===== src/rtl/dmem_arbiter.sv =====
// dmem_arbiter: grants one of two requesters (core, ext) a fixed-latency data memory.
// Optional macro DMEM_ARB_ROUND_ROBIN_EN: ties go to whoever lost the previous grant.
module dmem_arbiter #(
  parameter int DataWidth  = 32,
  parameter int AddrWidth  = 15,
  parameter int MemLatency = 1
) (
  input  logic                 brq_clk,
  input  logic                 brq_rst,
  input  logic                 core_req,
  input  logic                 core_we,
  input  logic [AddrWidth-1:0] core_addr,
  input  logic [2:0]           core_byte_en,
  input  logic [DataWidth-1:0] core_wdata,
  output logic                 core_gnt,
  output logic                 core_rvalid,
  output logic [DataWidth-1:0] core_rdata,
  output logic                 core_stall,
  input  logic                 ext_req,
  input  logic                 ext_we,
  input  logic [AddrWidth-1:0] ext_addr,
  input  logic [2:0]           ext_byte_en,
  input  logic [DataWidth-1:0] ext_wdata,
  output logic                 ext_gnt,
  output logic                 ext_rvalid,
  output logic [DataWidth-1:0] ext_rdata,
  output logic                 mem_en,
  output logic                 mem_we,
  output logic [AddrWidth-1:0] mem_addr,
  output logic [2:0]           mem_byte_en,
  output logic [DataWidth-1:0] mem_wdata,
  input  logic [DataWidth-1:0] mem_rdata
);

  typedef enum logic {IDLE, BUSY} state_e;
  typedef enum logic {OWN_CORE, OWN_EXT} owner_e;

  localparam logic [1:0] CntInit = 2'(MemLatency - 1);

  state_e     state_q, state_d;
  owner_e     owner_q, owner_d;
  logic [1:0] cnt_q, cnt_d;

  logic any_req;
  logic pick_ext;
  logic grant;
  logic rsp;

  assign any_req = core_req | ext_req;

`ifdef DMEM_ARB_ROUND_ROBIN_EN
  owner_e last_q, last_d;

  // Tie goes to the requester that did not win last time.
  assign pick_ext = !core_req |
                    (ext_req & (last_q == OWN_CORE));
  assign last_d   = grant ? owner_d : last_q;
`else
  // Fixed priority: core wins every tie.
  assign pick_ext = !core_req;
`endif

  // Grants only from IDLE and never while reset is held.
  assign grant = (state_q == IDLE) & any_req & !brq_rst;
  assign rsp   = (state_q == BUSY) & (cnt_q == 2'd0) & !brq_rst;

  assign core_gnt = grant & !pick_ext;
  assign ext_gnt  = grant & pick_ext;

  assign mem_en      = grant;
  assign mem_we      = grant & (pick_ext ? ext_we : core_we);
  assign mem_addr    = !grant ? '0 :
                       (pick_ext ? ext_addr : core_addr);
  assign mem_byte_en = !grant ? '0 :
                       (pick_ext ? ext_byte_en : core_byte_en);
  assign mem_wdata   = !grant ? '0 :
                       (pick_ext ? ext_wdata : core_wdata);

  assign core_rvalid = rsp & (owner_q == OWN_CORE);
  assign ext_rvalid  = rsp & (owner_q == OWN_EXT);
  assign core_rdata  = core_rvalid ? mem_rdata : '0;
  assign ext_rdata   = ext_rvalid ? mem_rdata : '0;

  assign core_stall = !brq_rst &
                      ((core_req & !core_gnt) |
                       ((state_q == BUSY) &
                        (owner_q == OWN_CORE) &
                        !core_rvalid));

  // Next state: latch owner and latency on grant, count down while busy.
  always_comb begin
    state_d = state_q;
    owner_d = owner_q;
    cnt_d   = cnt_q;
    unique case (state_q)
      IDLE: begin
        if (grant) begin
          state_d = BUSY;
          owner_d = pick_ext ? OWN_EXT : OWN_CORE;
          cnt_d   = CntInit;
        end
      end
      BUSY: begin
        if (cnt_q == 2'd0) begin
          state_d = IDLE;
        end else begin
          cnt_d = cnt_q - 2'd1;
        end
      end
    endcase
  end

  // State registers; reset drops any access in flight.
  always_ff @(posedge brq_clk) begin
    if (brq_rst) begin
      state_q <= IDLE;
      owner_q <= OWN_CORE;
      cnt_q   <= 2'd0;
`ifdef DMEM_ARB_ROUND_ROBIN_EN
      last_q  <= OWN_EXT;
`endif
    end else begin
      state_q <= state_d;
      owner_q <= owner_d;
      cnt_q   <= cnt_d;
`ifdef DMEM_ARB_ROUND_ROBIN_EN
      last_q  <= last_d;
`endif
    end
  end

endmodule


===== config.mk =====
export PLATFORM = asap7
export DESIGN_NAME = dmem_arbiter
export DESIGN_NICKNAME = d
export VERILOG_FILES = /design/src/rtl/dmem_arbiter.sv
export SDC_FILE = /design/constraint.sdc
export NUM_CORES = 1
export LEC_CHECK = 0
export BUFFER_PORTS_ARGS = -buffer_cell BUFx2_ASAP7_75t_R
export CAP_MARGIN = 15
export CORE_AREA = 1.5 1.5 10.9 11.1
export CORNER = WC
export CTS_CLUSTER_DIAMETER = 30
export CTS_CLUSTER_SIZE = 30
export DETAILED_ROUTE_END_ITERATION = 16
export DIE_AREA = 0 0 12.4 12.6
export PLACE_DENSITY = 0.86
export SYNTH_ARGS = -nofsm -noshare
export SYNTH_HDL_FRONTEND = slang
export SYNTH_SLANG_ARGS = --single-unit

===== constraint.sdc =====
# times in ps, capacitances in fF
create_clock -name brq_clk -period 275 [get_ports brq_clk]
set_input_delay 13.75 -clock brq_clk [delete_from_list [all_inputs] [get_ports brq_clk]]
set_output_delay 13.75 -clock brq_clk [all_outputs]
set_load 1 [all_outputs]

==> out/metrics.cfg <==
[logic_synthesis]
yosysMostFrequentCell = AND3x1
ys_seq_area_share_pct = 4.167
avgSynthCellArea_um2 = 0.09857
yosysWarnings = 1
synth_top_area_share_pct = 31.87
synth_common_cells = AND3x1, AND2x2, OA21x2, BUFx2, AND3x2
netlist_instances = 284
syn-num-nets = 422
ys_ff_latch = 4
synth_area_leader_cell = AND3x1
netlist_top_cells_area = AND3x1, OA21x2, AND2x2, AND3x2, BUFx2
ys_types = 25
async_flop_share_pct = 0
synthFlopType = DFFHQNx1
netlist_area_um2 = 27.99

[hold_path]
hold_path_class = input pin to register

[detailed_routing]
vias = 3869
routed_wl_mm = 1.333
via_per_inst = 6.312
drt-initial-drc-count = 83
wl_per_cell_um = 2.175
ant_nets = 0
drc = 0
drtPass1Iterations = 4

[worst_setup_path]
crit_top_cell = BUFx3
cp_slowest_stage_delay_ps = 81
endpoint = ext_rdata[4]
cp_max_fo = 25
arrival_ps = 317
startpoint = state_q
worstPathRequired_ps = 261
worstSetupPathType = register to primary output
cpMaxStageDelayCell = DFFHQNx1
critPathLaunchType = register
r2r.worst_path.cells = 6
r2r_end = cnt_q[1]
cp_cell_sequence = BUFx3, NOR2x2, BUFx12f, AND3x1, BUFx3
regToRegSetupSlack_ps = -37
end_kind = primary output
rr_startpoint = state_q

[finish]
nFillCells = 464
area_growth_pct = 79.01
final-seq-area_um2 = 1.181
fin_area_um2 = 50.11
post-route-util_pct = 56.76
drive_above_1_share_pct = 79.01
multi_input_area_um2 = 23.31
antenna_cells = 0
fin_nets = 683

[cts]
clk_path_buf_depth = 2
cts_max_level = 1
cts_root_buf = BUFx2
insertion_delay_ps = 52
path_clk_slew_ps = 16
postCtsHoldBufs = 0
cts.sinks = 4
cts_made_buffers = 3
cts_tree = done

[global_route]
grt_overflow_total = 0
grt_max_degree = 36
grt_pass1_wl_mm = 1.944
grt_usage_pct = 9.617
grt_pass1_vias = 3801

[sta]
setup_slack_ps = -55.71
setup_tns_ps = -5114
max_slew_margin_pct = 65.40
hold_viol = 0
fin_crit_ps = 330.7
fin_skew_ps = 1.944
fmaxAchievable_mhz = 3024
slew_viol_final = 0
setup_viol = 124
hold-worst-slack_ps = 16.43
post-route-period-util_pct = 120.3
worst_slew_pin_slew_ps = 110.7
rsz0062_at_grt = yes

[power]
p_leak_uw = 0.8797
peakVddDrop_v = 0.0009708
powerDensity_nw_per_um2 = 3059

[outcome]
status = complete, but fails checks
violations = setup timing

[floorplanning]
coreArea_um2 = 88.28
row_count = 35
initial_core_util_pct = 31.71
die_w_um = 12.40
pin_count = 259
fp.dieArea_um2 = 156.2
die_height_um = 12.60

[placement]
dp_hpwl_mm = 1.089
place_area_um2 = 47.21
post-place-ws_ps = -6.852
port_buffers = 258
place.gp.congestion = 0.5906

[flow_run]
maxCapViolations = 0

[report_power, final]
part	leakage [uW]	internal [uW]	switching (uW)	total [uW]
Clock	0.00283	8.54	5.89	14.4
Combinational	0.866	73.6	49.2	124
Sequential	0.0112	14.4	0.727	15.2
[through the flow]
| step | cells | power, uW |
|---|---|---|
| after floorplan | 284 | 84.07 |
| after global placement | 599 | 127.2 |
| after detailed placement | 599 | 128.7 |
| after CTS | 611 | 152.3 |
| after global routing | 613 | 159.8 |
| final | 613 | 153.3 |
[state kept, by name, summed over array words and instances (netlist names)]
name,count
cnt_q,2
state_q,1
owner_q,1
[cell usage in the layout (no fill, tap or decap)]
master and instances:
AND2x2 54, AND2x4 3, AND2x6 4, AND3x1 102
AND3x2 16, AO21x1 1, AO221x2 1, AOI211x1 1
AOI21x1 1, BUFx12f 1, BUFx2 201, BUFx3 76
BUFx4f 1, BUFx6f 11, DFFHQNx1 3, DFFHQNx2 1
INVx1 3, INVx2 1, INVx5 1, NAND2x1 1
NAND2x2 1, NOR2x2 2, OA211x2 1, OA21x2 52
OR2x4 1, OR3x1 2, OR4x2 1
[cells by family after synthesis]
kind of cell,synth area share [%]
buf+inv,15.68
compound gates,21.30
simple gates,58.85
flops,4.167
[per-layer routing]
layer,vias to the layer above,global-route usage (%),wire [um]
M7,-,0,0
M6,0,0,0
M5,0,4.928,113
M4,115,7.998,258
M3,375,17.35,554
M2,1862,17.53,406
M1,1517,-,-
[repair_timing]
| action | in CTS | in global routing |
|---|---|---|
| cloned | 6 | 0 |
| gates resized for setup | 76 | 8 |
| pin swaps | 1 | 1 |
| hold endpoints to repair | 0 | 0 |
| setup buffers | 3 | 2 |
| setup endpoints to repair | 122 | 124 |
[how the worst min path moves through the flow]
stage                        from        to  slack, ps  depth (start not counted)
after CTS                 brq_rst   owner_q         14                          3
final                     brq_rst   owner_q         16                          3
after global routing      brq_rst   owner_q         15                          3
after floorplan           brq_rst  cnt_q[0]          5                          1
after global placement    brq_rst   owner_q         69                          3
after detailed placement  brq_rst   owner_q         72                          3
[worst max-delay path: cells and delay by family, from the launching register on]
kind                   cells  cell delay (ps)
AND/OR/NAND/NOR            2               68
flip-flops                 1               81
buffers and inverters      3              112
[cell type report]
class / count / share of cell area (%)
inverter: 5 / 0.5819
tap: 70 / 4.073
clock buffer: 3 / 0.4364
multi-input combinational: 244 / 46.52
timing repair buffer: 287 / 46.03
sequential: 4 / 2.357
(Power assumes the default switching activity.)
